Note: the PDK is modified. The flow below ran on ASAP7 with modified .lib files, in which the cells' delays, pin capacitances and power were randomly rescaled. The results are therefore not those of the original ASAP7. The other PDK files (.lef, .gds, wire RC) are unchanged.

`src/rtl/mips_register_file.sv`:
```
// MIPS general-purpose register file: 2**ADDR_W entries of DATA_W bits.
// Entry 0 is hard-wired to zero and has no storage. $gp and $sp come out of
// reset with their own preset values; every other entry clears to zero.
// Two combinational read ports (rs, rt), one clocked write port. With BYPASS=1
// a write in flight is forwarded to a read of the same index in that cycle.
// There is no handshake: a write is requested by reg_write=1 and is committed
// unconditionally on the next rising clk edge while rst_n is high.
module mips_register_file #(
    parameter int                 DATA_W   = 32,
    parameter int                 ADDR_W   = 5,
    parameter logic [DATA_W-1:0]  SP_RESET = DATA_W'(32'h0000_3FFC),
    parameter logic [DATA_W-1:0]  GP_RESET = DATA_W'(32'h0000_1800),
    parameter bit                 BYPASS   = 1'b1
) (
    input  logic              clk,
    input  logic              rst_n,
    input  logic              reg_write,
    input  logic [ADDR_W-1:0] write_reg,
    input  logic [DATA_W-1:0] write_data,
    input  logic [ADDR_W-1:0] read_reg1,
    input  logic [ADDR_W-1:0] read_reg2,
    output logic [DATA_W-1:0] read_data1,
    output logic [DATA_W-1:0] read_data2
);

    localparam int DEPTH  = 2 ** ADDR_W;
    localparam int GP_IDX = 28;
    localparam int SP_IDX = 29;

    // Storage for entries 1..DEPTH-1 only; entry 0 is synthesised as a constant.
    logic [DATA_W-1:0] regs_q  [1:DEPTH-1];
    // One-hot write select, bit i set when entry i is written this edge.
    logic [DEPTH-1:1]  wr_sel_d;
    // Read view of the whole file including the constant-zero entry 0.
    logic [DATA_W-1:0] rd_view [0:DEPTH-1];
    logic              byp1;
    logic              byp2;

    // One-hot decode of the destination index, gated by the write enable.
    // Index 0 has no select bit, so writes to $zero fall on the floor.
    always_comb begin
        wr_sel_d = '0;
        for (int i = 1; i < DEPTH; i++) begin
            wr_sel_d[i] = reg_write && (write_reg == ADDR_W'(i));
        end
    end

    // Register storage: async reset to the preset image, else commit the selected entry.
    always_ff @(posedge clk or negedge rst_n) begin
        if (!rst_n) begin
            for (int i = 1; i < DEPTH; i++) begin
                if (i == GP_IDX) begin
                    regs_q[i] <= GP_RESET;
                end else if (i == SP_IDX) begin
                    regs_q[i] <= SP_RESET;
                end else begin
                    regs_q[i] <= '0;
                end
            end
        end else begin
            for (int i = 1; i < DEPTH; i++) begin
                if (wr_sel_d[i]) begin
                    regs_q[i] <= write_data;
                end
            end
        end
    end

    // Present the stored entries with entry 0 forced to zero.
    always_comb begin
        rd_view[0] = '0;
        for (int i = 1; i < DEPTH; i++) begin
            rd_view[i] = regs_q[i];
        end
    end

    // Forwarding conditions: a live, non-zero write to the index being read.
    // rst_n is included so nothing leaks through while the file is held in reset.
    assign byp1 = BYPASS && rst_n && reg_write && (write_reg != '0) && (write_reg == read_reg1);
    assign byp2 = BYPASS && rst_n && reg_write && (write_reg != '0) && (write_reg == read_reg2);

    assign read_data1 = byp1 ? write_data : rd_view[read_reg1];
    assign read_data2 = byp2 ? write_data : rd_view[read_reg2];

endmodule

```
`config.mk`:
```
export PLATFORM = asap7
export DESIGN_NAME = mips_register_file
export DESIGN_NICKNAME = d
export VERILOG_FILES = /design/src/rtl/mips_register_file.sv
export SDC_FILE = /design/constraint.sdc
export NUM_CORES = 2
export LEC_CHECK = 0
export ABC_AREA = 1
export BC_NLDM_LIB_FILES = /design/modified/asap7sc7p5t_AO_RVT_FF_nldm_211120.lib /design/modified/asap7sc7p5t_INVBUF_RVT_FF_nldm_220122.lib /design/modified/asap7sc7p5t_OA_RVT_FF_nldm_211120.lib /design/modified/asap7sc7p5t_SIMPLE_RVT_FF_nldm_211120.lib /design/modified/asap7sc7p5t_SEQ_RVT_FF_nldm_220123.lib
export BUFFER_PORTS_ARGS = -buffer_cell BUFx2_ASAP7_75t_R
export CAP_MARGIN = 20
export CORE_ASPECT_RATIO = 0.6
export CORE_MARGIN = 0.5
export CORE_UTILIZATION = 44
export CORNER = BC
export DETAILED_ROUTE_END_ITERATION = 10
export PLACE_DENSITY = 0.7
export SYNTH_ARGS = -nofsm -noshare
export SYNTH_HDL_FRONTEND = slang
export SYNTH_SLANG_ARGS = --single-unit
```
`constraint.sdc`:
```
# times in ps, capacitances in fF
create_clock -name clk -period 200 [get_ports clk]
set_input_delay 20 -clock clk [delete_from_list [all_inputs] [get_ports clk]]
set_output_delay 20 -clock clk [all_outputs]
set_load 10 [all_outputs]
```
`asap7_excerpts/config.mk`:
```
# From asap7/config.mk (excerpt)
# A value set with ?= is a default, which the design's own settings replace.
export DONT_USE_CELLS          = *x1p*_ASAP7* *xp*_ASAP7*
export DONT_USE_CELLS          += SDF* ICG*
export IO_PLACER_H             ?= M4
export IO_PLACER_V             ?= M5
export PLACE_DENSITY ?= 0.60
export MIN_ROUTING_LAYER       ?= M2
export MIN_CLK_ROUTING_LAYER   ?= M4
export MAX_ROUTING_LAYER       ?= M7
```
`asap7_excerpts/tech.lef`:
```
# From asap7/lef/asap7_tech_1x_201209.lef (excerpt)
LAYER M2
  TYPE ROUTING ;
  DIRECTION HORIZONTAL ;
  WIDTH 0.018 ;
  PITCH 0.045 0.036 ;
END M2
LAYER M3
  TYPE ROUTING ;
  DIRECTION VERTICAL ;
  PITCH 0.036 ;
  WIDTH 0.018 ;
END M3
LAYER M4
  TYPE ROUTING ;
  DIRECTION HORIZONTAL ;
  PITCH 0.048 ;
  WIDTH 0.024 ;
END M4
LAYER M5
  TYPE ROUTING ;
  DIRECTION VERTICAL ;
  PITCH 0.048 ;
  WIDTH 0.024 ;
END M5
LAYER M6
  TYPE ROUTING ;
  DIRECTION HORIZONTAL ;
  PITCH 0.064 ;
  WIDTH 0.032 ;
END M6
LAYER M7
  TYPE ROUTING ;
  DIRECTION VERTICAL ;
  PITCH 0.064 ;
  WIDTH 0.032 ;
  TYPE ROUTING ;
  DIRECTION VERTICAL ;
END M7
# From asap7/lef/asap7sc7p5t_28_R_1x_220121a.lef (excerpt)
SITE asap7sc7p5t
  CLASS CORE ;
  SIZE 0.054 BY 0.270 ;
END asap7sc7p5t
```
`asap7_excerpts/setRC.tcl`:
```
# From asap7/setRC.tcl (excerpt)
# kohm/um and fF/um, for estimates until the routed wires are extracted.
set_layer_rc -layer M2 -resistance 4.62311E-02 -capacitance 1.84542E-01
set_layer_rc -layer M3 -resistance 3.63251E-02 -capacitance 1.53955E-01
set_layer_rc -layer M4 -resistance 2.03083E-02 -capacitance 1.89434E-01
set_layer_rc -layer M5 -resistance 1.93005E-02 -capacitance 1.71593E-01
set_layer_rc -layer M6 -resistance 1.18619E-02 -capacitance 1.76146E-01
set_layer_rc -layer M7 -resistance 1.25311E-02 -capacitance 1.47030E-01
set_wire_rc -signal -resistance 3.23151E-02 -capacitance 1.73323E-01
set_wire_rc -clock -resistance 5.13971E-02 -capacitance 1.44549E-01
```
`asap7_excerpts/modified/cells.lib`:
```
/* Modified .lib (not the original ASAP7 values) */
/* Excerpt of the modified library that the flow read. Cells: for some kinds of gate, the type with
   the most instances after synthesis. Some cells of the worst setup path after synthesis are
   included. Delay tables are given for some arcs of that path, cut to the rows and columns near its
   slews and loads. Where several tables fit an arc's edges, the slowest sets its delay; tables that
   set no delay on this path are left out. Further tables are examples, with their first few index
   points only. All files have the units and conditions of the first. Everything else is left out.
   */
/* /design/modified/asap7sc7p5t_AO_RVT_FF_nldm_211120.lib (modified) */
library (asap7sc7p5t_AO_RVT_FF_nldm_211120) {
  delay_model : table_lookup;
  capacitive_load_unit (1,ff);
  leakage_power_unit : "1pW";
  time_unit : "1ps";
  voltage_unit : "1V";
  nom_voltage : 0.77;
  lu_table_template (delay_template_7x7_x1) {
    variable_1 : input_net_transition;
    variable_2 : total_output_net_capacitance;
  }
  power_lut_template (power_template_7x7_x1) {
    variable_1 : input_transition_time;
    variable_2 : total_output_net_capacitance;
  }
  cell (AOI21x1_ASAP7_75t_R) {
    area : 0.11664;
    leakage_power () {
      value : 64.6341;
    }
    pin (Y) {
      direction : output;
      function : "(!A1 * !B) + (!A2 * !B)";
      timing () {
        related_pin : "A2";
        timing_sense : negative_unate;
        timing_type : combinational;
        cell_rise (delay_template_7x7_x1) {
          index_1 ("5, 10, 20");
          index_2 ("0.72, 1.44");
          values ( \
            "6.89411, 8.58853", \
            "7.98567, 9.70315", \
            "9.6319, 11.6162" \
          );
        }
      }
      timing () {
        related_pin : "B";
        timing_sense : negative_unate;
        timing_type : combinational;
        when : "(A1 * !A2)";
        cell_fall (delay_template_7x7_x1) {
          index_1 ("20, 40");
          index_2 ("0.72, 1.44");
          values ( \
            "7.44107, 9.36708", \
            "9.4347, 11.9733" \
          );
        }
      }
      internal_power () {
        related_pin : "B";
        when : "(!A1 * !A2)";
        rise_power (power_template_7x7_x1) {
          index_1 ("5, 10, 20");
          index_2 ("0.36, 0.72");
          values ( \
            "0.250096, 0.253778", \
            "0.245887, 0.24793", \
            "0.249156, 0.249887" \
          );
        }
      }
    }
    pin (A1) {
      direction : input;
      capacitance : 1.25219;
      rise_capacitance : 1.23551;
      fall_capacitance : 1.25219;
    }
    pin (A2) {
      direction : input;
      capacitance : 1.10067;
      rise_capacitance : 1.09973;
      fall_capacitance : 1.10067;
    }
    pin (B) {
      direction : input;
      capacitance : 1.25404;
      rise_capacitance : 1.25404;
      fall_capacitance : 1.25152;
    }
  }
}
/* /design/modified/asap7sc7p5t_INVBUF_RVT_FF_nldm_220122.lib (modified) */
library (asap7sc7p5t_INVBUF_RVT_FF_nldm_211120) {
  lu_table_template (delay_template_7x7_x1) {
    variable_1 : input_net_transition;
    variable_2 : total_output_net_capacitance;
  }
  cell (BUFx2_ASAP7_75t_R) {
    area : 0.0729;
    leakage_power () {
      value : 58.2757;
    }
    pin (Y) {
      direction : output;
      function : "A";
    }
    pin (A) {
      direction : input;
      capacitance : 0.525108;
      rise_capacitance : 0.525108;
      fall_capacitance : 0.524802;
    }
  }
  cell (BUFx3_ASAP7_75t_R) {
    area : 0.08748;
    pin (Y) {
      direction : output;
      function : "A";
      timing () {
        related_pin : "A";
        timing_sense : positive_unate;
        timing_type : combinational;
        cell_rise (delay_template_7x7_x1) {
          index_1 ("5, 10, 20, 40, 80, 160");
          index_2 ("1.44, 2.88, 5.76, 11.52, 23.04, 46.08");
          values ( \
            "15.8908, 18.1809, 22.1508, 29.432, 43.5191, 71.4574", \
            "17.9851, 20.2453, 24.2002, 31.471, 45.56, 73.4941", \
            "21.6809, 23.9682, 27.9403, 35.1521, 49.2459, 77.201", \
            "26.5739, 28.946, 32.9629, 40.3012, 54.3324, 82.3025", \
            "32.8937, 35.4253, 39.5504, 46.9166, 61.0321, 89.0086", \
            "40.7485, 43.5698, 48.0273, 55.3764, 69.3965, 97.491" \
          );
        }
      }
    }
    pin (A) {
      direction : input;
      capacitance : 0.631097;
      rise_capacitance : 0.630963;
      fall_capacitance : 0.631097;
    }
  }
  cell (INVx1_ASAP7_75t_R) {
    area : 0.04374;
    leakage_power () {
      value : 17.6127;
    }
    pin (Y) {
      direction : output;
      function : "!A";
      timing () {
        related_pin : "A";
        timing_sense : negative_unate;
        timing_type : combinational;
        cell_rise (delay_template_7x7_x1) {
          index_1 ("5, 10, 20");
          index_2 ("5.76, 11.52, 23.04");
          values ( \
            "14.799, 26.8888, 51.0478", \
            "16.1502, 28.2156, 52.305", \
            "18.9423, 30.9694, 55.0026" \
          );
        }
      }
    }
    pin (A) {
      direction : input;
      capacitance : 0.690553;
      rise_capacitance : 0.690515;
      fall_capacitance : 0.690553;
    }
  }
}
/* /design/modified/asap7sc7p5t_OA_RVT_FF_nldm_211120.lib (modified) */
library (asap7sc7p5t_OA_RVT_FF_nldm_211120) {
  lu_table_template (delay_template_7x7_x1) {
    variable_1 : input_net_transition;
    variable_2 : total_output_net_capacitance;
  }
  cell (OA21x2_ASAP7_75t_R) {
    area : 0.10206;
    leakage_power () {
      value : 78.1394;
    }
    pin (Y) {
      direction : output;
      function : "(A1 * B) + (A2 * B)";
      timing () {
        related_pin : "A1";
        timing_sense : positive_unate;
        timing_type : combinational;
        cell_rise (delay_template_7x7_x1) {
          index_1 ("5, 10, 20");
          index_2 ("1.44, 2.88, 5.76");
          values ( \
            "18.6205, 21.6333, 26.7939", \
            "20.3604, 23.3739, 28.5305", \
            "23.6963, 26.6787, 31.8248" \
          );
        }
      }
    }
    pin (A1) {
      direction : input;
      capacitance : 0.711111;
      rise_capacitance : 0.701638;
      fall_capacitance : 0.711111;
    }
    pin (A2) {
      direction : input;
      capacitance : 0.745763;
      rise_capacitance : 0.745763;
      fall_capacitance : 0.745684;
    }
    pin (B) {
      direction : input;
      capacitance : 0.731769;
      rise_capacitance : 0.731769;
      fall_capacitance : 0.72364;
    }
  }
}
/* /design/modified/asap7sc7p5t_SIMPLE_RVT_FF_nldm_211120.lib (modified) */
library (asap7sc7p5t_SIMPLE_RVT_FF_nldm_250407) {
  lu_table_template (delay_template_7x7) {
    variable_1 : input_net_transition;
    variable_2 : total_output_net_capacitance;
  }
  power_lut_template (power_template_7x7) {
    variable_1 : input_transition_time;
    variable_2 : total_output_net_capacitance;
  }
  cell (AND3x1_ASAP7_75t_R) {
    area : 0.08748;
    cell_leakage_power : 47.7169;
    leakage_power () {
      value : 47.7169;
    }
    pin (Y) {
      direction : output;
      function : "(A * B * C)";
      timing () {
        related_pin : "A";
        timing_sense : positive_unate;
        timing_type : combinational;
        cell_rise (delay_template_7x7) {
          index_1 ("5, 10");
          index_2 ("0.72, 1.44");
          values ( \
            "16.6758, 19.386", \
            "18.0052, 20.7004" \
          );
        }
      }
    }
    pin (A) {
      direction : input;
      capacitance : 0.627189;
      rise_capacitance : 0.626325;
      fall_capacitance : 0.627189;
    }
    pin (B) {
      direction : input;
      capacitance : 0.587949;
      rise_capacitance : 0.587949;
      fall_capacitance : 0.577225;
    }
    pin (C) {
      direction : input;
      capacitance : 0.6196;
      rise_capacitance : 0.6196;
      fall_capacitance : 0.608139;
    }
  }
  cell (NAND2x1_ASAP7_75t_R) {
    area : 0.08748;
    cell_leakage_power : 51.116;
    leakage_power () {
      value : 51.116;
    }
    pin (Y) {
      direction : output;
      function : "(!A) + (!B)";
      timing () {
        related_pin : "A";
        timing_sense : negative_unate;
        timing_type : combinational;
        cell_rise (delay_template_7x7) {
          index_1 ("5, 10");
          index_2 ("0.72, 1.44, 2.88");
          values ( \
            "7.98759, 10.0499, 14.0588", \
            "9.6758, 11.7504, 15.7866" \
          );
        }
      }
      internal_power () {
        related_pin : "B";
        rise_power (power_template_7x7) {
          index_1 ("5, 10, 20");
          index_2 ("0.72, 1.44");
          values ( \
            "0.155395, 0.169897", \
            "0.14173, 0.154312", \
            "0.136898, 0.144425" \
          );
        }
      }
    }
    pin (A) {
      direction : input;
      capacitance : 0.949502;
      rise_capacitance : 0.949502;
      fall_capacitance : 0.919873;
    }
    pin (B) {
      direction : input;
      capacitance : 0.950884;
      rise_capacitance : 0.949467;
      fall_capacitance : 0.950884;
    }
  }
  cell (NOR3x1_ASAP7_75t_R) {
    area : 0.16038;
    cell_leakage_power : 26.1828;
    leakage_power () {
      value : 26.1828;
    }
    pin (Y) {
      direction : output;
      function : "(!A * !B * !C)";
      timing () {
        related_pin : "A";
        timing_sense : negative_unate;
        timing_type : combinational;
        cell_rise (delay_template_7x7) {
          index_1 ("5, 10");
          index_2 ("0.72, 1.44");
          values ( \
            "5.89419, 7.70767", \
            "7.09129, 8.92907" \
          );
        }
      }
    }
    pin (A) {
      direction : input;
      capacitance : 1.14818;
      rise_capacitance : 1.14818;
      fall_capacitance : 1.14442;
    }
    pin (B) {
      direction : input;
      capacitance : 1.11719;
      rise_capacitance : 1.07778;
      fall_capacitance : 1.11719;
    }
    pin (C) {
      direction : input;
      capacitance : 1.08576;
      rise_capacitance : 1.04206;
      fall_capacitance : 1.08576;
    }
  }
  cell (TIEHIx1_ASAP7_75t_R) {
    area : 0.04374;
    cell_leakage_power : 0.925385;
    leakage_power () {
      value : 0.925385;
    }
    pin (H) {
      direction : output;
      function : "1";
    }
  }
  cell (XNOR2x2_ASAP7_75t_R) {
    area : 0.16038;
    cell_leakage_power : 104.968;
    leakage_power () {
      value : 104.968;
    }
    pin (Y) {
      direction : output;
      function : "(A * B) + (!A * !B)";
      timing () {
        related_pin : "A";
        timing_sense : non_unate;
        timing_type : combinational;
        cell_rise (delay_template_7x7) {
          index_1 ("5, 10, 20");
          index_2 ("1.44, 2.88, 5.76");
          values ( \
            "15.7588, 17.4821, 20.5759", \
            "16.6369, 18.3643, 21.455", \
            "18.1738, 19.8989, 22.9976" \
          );
        }
      }
    }
    pin (A) {
      direction : input;
      capacitance : 0.822502;
      rise_capacitance : 0.817631;
      fall_capacitance : 0.822502;
    }
    pin (B) {
      direction : input;
      capacitance : 0.770898;
      rise_capacitance : 0.770898;
      fall_capacitance : 0.697845;
    }
  }
}
/* /design/modified/asap7sc7p5t_SEQ_RVT_FF_nldm_220123.lib (modified) */
library (asap7sc7p5t_SEQ_RVT_FF_nldm_220123) {
  lu_table_template (delay_template_7x7) {
    variable_1 : input_net_transition;
    variable_2 : total_output_net_capacitance;
  }
  power_lut_template (passive_power_template_7x1) {
    variable_1 : input_transition_time;
  }
  cell (DFFASRHQNx1_ASAP7_75t_R) {
    area : 0.37908;
    leakage_power () {
      value : 125.843;
    }
    pin (QN) {
      direction : output;
      function : "IQN";
      timing () {
        related_pin : "CLK";
        timing_sense : non_unate;
        timing_type : rising_edge;
        cell_rise (delay_template_7x7) {
          index_1 ("5, 10, 20");
          index_2 ("0.72, 1.44");
          values ( \
            "28.4468, 31.1664", \
            "29.6134, 32.3408", \
            "31.6984, 34.4261" \
          );
        }
      }
    }
    pin (CLK) {
      direction : input;
      capacitance : 0.422648;
      rise_capacitance : 0.422648;
      fall_capacitance : 0.422485;
      internal_power () {
        when : "(!D * !RESETN * !SETN * !QN)";
        rise_power (passive_power_template_7x1) {
          index_1 ("5, 10, 20");
          values ( \
            "0.38133, 0.375812, 0.370468" \
          );
        }
      }
    }
    pin (D) {
      direction : input;
      capacitance : 0.52368;
      rise_capacitance : 0.52368;
      fall_capacitance : 0.521229;
    }
    pin (RESETN) {
      direction : input;
      capacitance : 0.674444;
      rise_capacitance : 0.674444;
      fall_capacitance : 0.672255;
    }
    pin (SETN) {
      direction : input;
      capacitance : 0.978146;
      rise_capacitance : 0.976172;
      fall_capacitance : 0.978146;
    }
    ff (IQN,IQNN) {
      clear : "!SETN";
      clocked_on : "CLK";
      next_state : "!D";
      preset : "!RESETN";
    }
  }
}
```
# results with the modified .lib
== The excerpt's cells in the synthesized netlist ==
{| class="wikitable"
|+ Instances and area
! library cell !! number !! area (µm²)
|-
| NAND2x1 || 1561 || 136.556
|-
| AOI21x1 || 1472 || 171.694
|-
| DFFASRHQNx1 || 992 || 376.047
|-
| INVx1 || 881 || 38.535
|-
| NOR3x1 || 526 || 84.360
|-
| AND3x1 || 526 || 46.014
|-
| OA21x2 || 409 || 41.743
|-
| BUFx2 || 363 || 26.463
|-
| BUFx3 || 294 || 25.719
|-
| XNOR2x2 || 6 || 0.962
|-
| TIEHIx1 || 1 || 0.044
|-
| other types (15) || 1541 || 150.145
|-
| all cells || 8572 || 1098.282
|}

== Slew, load and delay along the worst setup path after synthesis ==
No wires, ideal clock.

* Kind: input port to output port
* Arrival at the input port: 20.0 ps

{| class="wikitable"
|+ Arcs
! library cell !! pins !! transitions !! input transition (ps) !! load capacitance (fF) !! cell delay (ps)
|-
| BUFx3 || A to Y || rise to rise || 0.0 || 2.67 || 15.8
|-
| BUFx2 || A to Y || rise to rise || 11.8 || 10.18 || 37.3
|-
| BUFx3 || A to Y || rise to rise || 45.1 || 12.54 || 42.4
|-
| AOI21x1 || B to Y || rise to fall || 39.2 || 1.10 || 10.7
|-
| AOI21x1 || A2 to Y || fall to rise || 13.8 || 1.24 || 9.9
|-
| AOI21x1 || A1 to Y || rise to fall || 19.4 || 1.10 || 9.6
|-
| AOI21x1 || A2 to Y || fall to rise || 16.0 || 1.24 || 10.3
|-
| AOI21x1 || A1 to Y || rise to fall || 16.9 || 0.69 || 8.1
|-
| INVx1 || A to Y || fall to rise || 9.6 || 10.00 || 24.9
|}

* Data arrival time: 189.1 ps
* Data required time: 180.0 ps
* Slack: -9.1 ps

# results with the modified .lib
==> reports/qor.csv <==
stage,metric,value,unit
status,status,"complete, but fails checks",
status,violations,negative setup slack,
logic_synthesis,synth_comb_area_leader,simple AND/OR/NAND/NOR gates,
clocking,cts_buffers,50,
clocking,cts_sinks,992,
finish,final_layout_size_suffix_gt1_frac,0.199,
power,total_power,24.4,mW
timing,setup_viol,64,
timing,postLayoutSetupSlackWorst,-101,ps
finish,syn_to_final_growth,14.7,%
timing,finalCriticalPeriod,301,ps
logic_synthesis,yosysWarnings,1,
critical_path,end_kind,output pin,
timing,fin_crit_sh,1.50,
placement,placed_cell_area,1190,um^2
die,core_area,2490,um^2
timing,finalSetupTns,-5666,ps
finish,largest_reg_flops,992,
power,seq_power_share,0.435,
power,worst_ir_drop_vdd,11.6,mV
logic_synthesis,synth-xor-area-share,0.00146,
logic_synthesis,yosys.area_share.simple,0.288,
power,p_int,15.3,mW
critical_path,crit_type,input port to output pin,
global_routing,grt_usage,0.165,
die,die_area,2600,um^2
logic_synthesis,yosysUniqueCellTypes,26,
logic_synthesis,synth.most_common_cell,NAND2x1,
timing,max_freq,3320,MHz
power,swShare,0.374,
global_routing,grt_pass1_vias,75700,
power,switching_power,9.12,mW
clocking,cts_tree,built,
logic_synthesis,yosys.area.top_type_share,0.342,
critical_path,cp-start-kind,input port,
detailed_routing,via_per_inst,8.60,
die,die_w,65.5,um
timing,worstMarginPinSlew,192,ps
global_routing,grt_pass1_wl,51400,um
global_routing,grt-ovfl-total,0,
placement,port_buffers,113,
logic_synthesis,yosys.area.top_type,DFFASRHQNx1,
power,power_density,19400,nW/um^2
power,p_leak,458,nW
detailed_routing,route.m3.wl,16400,um
logic_synthesis,synthTopCellsByCount,"NAND2x1 (1561), AOI21x1 (1472), DFFASRHQNx1 (992)",
timing,grt_setup_unrepaired,yes,
detailed_routing,routed.top_layer,M7,
clocking,cts_max_level,2,
timing,slew-limit-headroom,0.400,
clocking,cts_root_buf,BUFx16f,
logic_synthesis,ys.flop_type,DFFASRHQNx1,
clocking,cts.clk_slew.worst_paths,25,ps
critical_path,path_max_fanout,14,
placement,dp_hpwl,25800,um
detailed_routing,wl_m4,7840,um
job,maxCapViolCount,0,
detailed_routing,wl_per_cell,3.50,um
detailed_routing,route.detailed.drc,0,
placement,gp_congestion,0.635,
timing,finalMaxSlewViolations,0,
detailed_routing,ant_nets,0,
logic_synthesis,async_flop_share,1.00,
hold_path,hp-class,input port to flop,
finish,stdcell_area,1260,um^2
logic_synthesis,synth_area_leaders,"DFFASRHQNx1 (34%), AOI21x1 (16%), NAND2x1 (12%), NOR3x1 (7.7%), AO21x1 (4.6%)",
logic_synthesis,yosysSeqAreaShare,0.342,
logic_synthesis,syn_inst,8572,
die,io_pins,114,
timing,hold_viol,0,
logic_synthesis,ys_seq_elements,992,
finish,nets,10100,
power,clkPwrFrac,0.227,
detailed_routing,firstDrtPassIters,6,
global_routing,grt_max_degree,104,
detailed_routing,wl_m2,11800,um
die,row_count,143,
logic_synthesis,synth.avg_cell_area,0.128,um^2
timing,finClkSkew,0,ps
finish,insertedDiodeCount,0,
logic_synthesis,synthAdderAreaFrac,0,
critical_path,cp.required,180,ps
critical_path,arrival,281,ps
power,combPwrFrac,0.338,
clocking,clock_path_buffers,3,
die,fp.dieH,39.7,um
die,start_util,0.442,
detailed_routing,vias,90600,
logic_synthesis,synth_area,1100,um^2
detailed_routing,drt-total-wl,36900,um
detailed_routing,drtIter0Drc,2139,
logic_synthesis,synth-compound-area-share,0.268,
clocking,clk_latency,111,ps
-- cells in the final DEF (no fill, tap or decap), types with 6 or more instances in the layout --
cell type / n
BUFx12: 12
OAI21x1: 256
BUFx6f: 442
NOR3x1: 526
INVx2: 134
AND2x2: 75
NOR2x1: 440
AND3x1: 525
XNOR2x2: 6
DFFASRHQNx1: 992
BUFx3: 536
BUFx12f: 61
BUFx8: 7
BUFx16f: 10
NOR2x2: 6
NAND2x2: 26
BUFx2: 177
OA21x2: 409
BUFx24: 49
AO21x1: 583
NAND2x1: 1555
INVx3: 15
TIEHIx1: 992
INVx1: 748
BUFx4f: 12
AOI21x1: 1472
-- final cells by class --
cell class	count	area, um^2
clock buffer	69	25.0
clock inverter	24	2.61
fill	11900	1230
inverter	888	41.3
multi-input combinational	5888	613
sequential	992	376
tap	431	12.6
tie	992	43.4
timing repair buffer	1240	146
timing repair inverter	2	0.437
-- critical path: stages --
cell,delay (ps)
BUFx16f,17
BUFx6f,33
NAND2x2,8
BUFx6f,26
BUFx6f,28
NOR2x1,16
NOR3x1,11
NAND2x1,8
NAND2x1,13
AOI21x1,10
INVx1,8
AOI21x1,12
INVx2,7
BUFx6f,22
-- layer usage --
| metal | track usage | vias to the layer above |
|---|---|---|
| M2 | 0.407 | 50100 |
| M4 | 0.0806 | 695 |
| M7 | 0 | - |
| M1 | - | 29800 |
| M6 | 0 | 2 |
| M5 | 0.0222 | 28 |
| M3 | 0.306 | 9898 |
-- power groups by stage --
stage / Clock, mW / Combinational [mW] / Sequential (mW)
2_1_floorplan: 0 / 6.35 / 10.6
3_3_place_gp: 0 / 7.51 / 10.8
3_5_place_dp: 0 / 7.61 / 10.8
4_1_cts: 5.47 / 7.97 / 10.6
5_1_grt: 5.70 / 8.52 / 10.7
6_report: 5.54 / 8.23 / 10.6
-- final timing paths --
| check | slack [ps] | start | cells past startpoint | endpoint |
|---|---|---|---|---|
| hold / removal | 15 | write_data[2] | 5 | rd_view[290]$_DFFE_PN0P_ |
| max in group asynchronous | 38 | rst_n | 6 | rd_view[373]$_DFFE_PN0P_ |
| hold reg to reg | 40 | rd_view[790]$_DFFE_PN0P_ | 2 | rd_view[790]$_DFFE_PN0P_ |
| min in group asynchronous | 29 | rst_n | 5 | rd_view[197]$_DFFE_PN0P_ |
| setup reg to reg | 62 | rd_view[491]$_DFFE_PN0P_ | 5 | rd_view[491]$_DFFE_PN0P_ |
| setup / recovery | -101 | read_reg2[0] | 14 | read_data2[0] |
-- cell families (layout without fill, tap and decap cells) --
kind of cell / Yosys count / in the layout
compound gates: 2721 / 2721
simple gates: 3157 / 3157
buf+inv: 1691 / 2223
xor+xnor: 10 / 10
flops: 992 / 992
other cells: 1 / 992
-- per-stage QoR --
step	cells	util	setup slack (ps)	hold WS (ps)
2_1_floorplan	9563	-	-8.65	0.140
3_3_place_gp	10200	0.479	-104	39.5
3_5_place_dp	10200	0.479	-123	39.7
4_1_cts	10500	0.501	-109	0.717
5_1_grt	10500	0.506	-105	10.9
6_report	10500	0.506	-101	15.0
-- repair_timing --
| item | 4_1_cts | 5_1_grt |
|---|---|---|
| gates resized for setup | 297 | 106 |
| cloned | 8 | 9 |
| hold buffers | 134 | 0 |
| endpoints found under the hold margin | 1073 | 0 |
| endpoints found under the setup margin | 64 | 64 |
| setup buffers | 69 | 66 |
| pin swaps | 250 | 130 |
(Power assumes the default switching activity.)
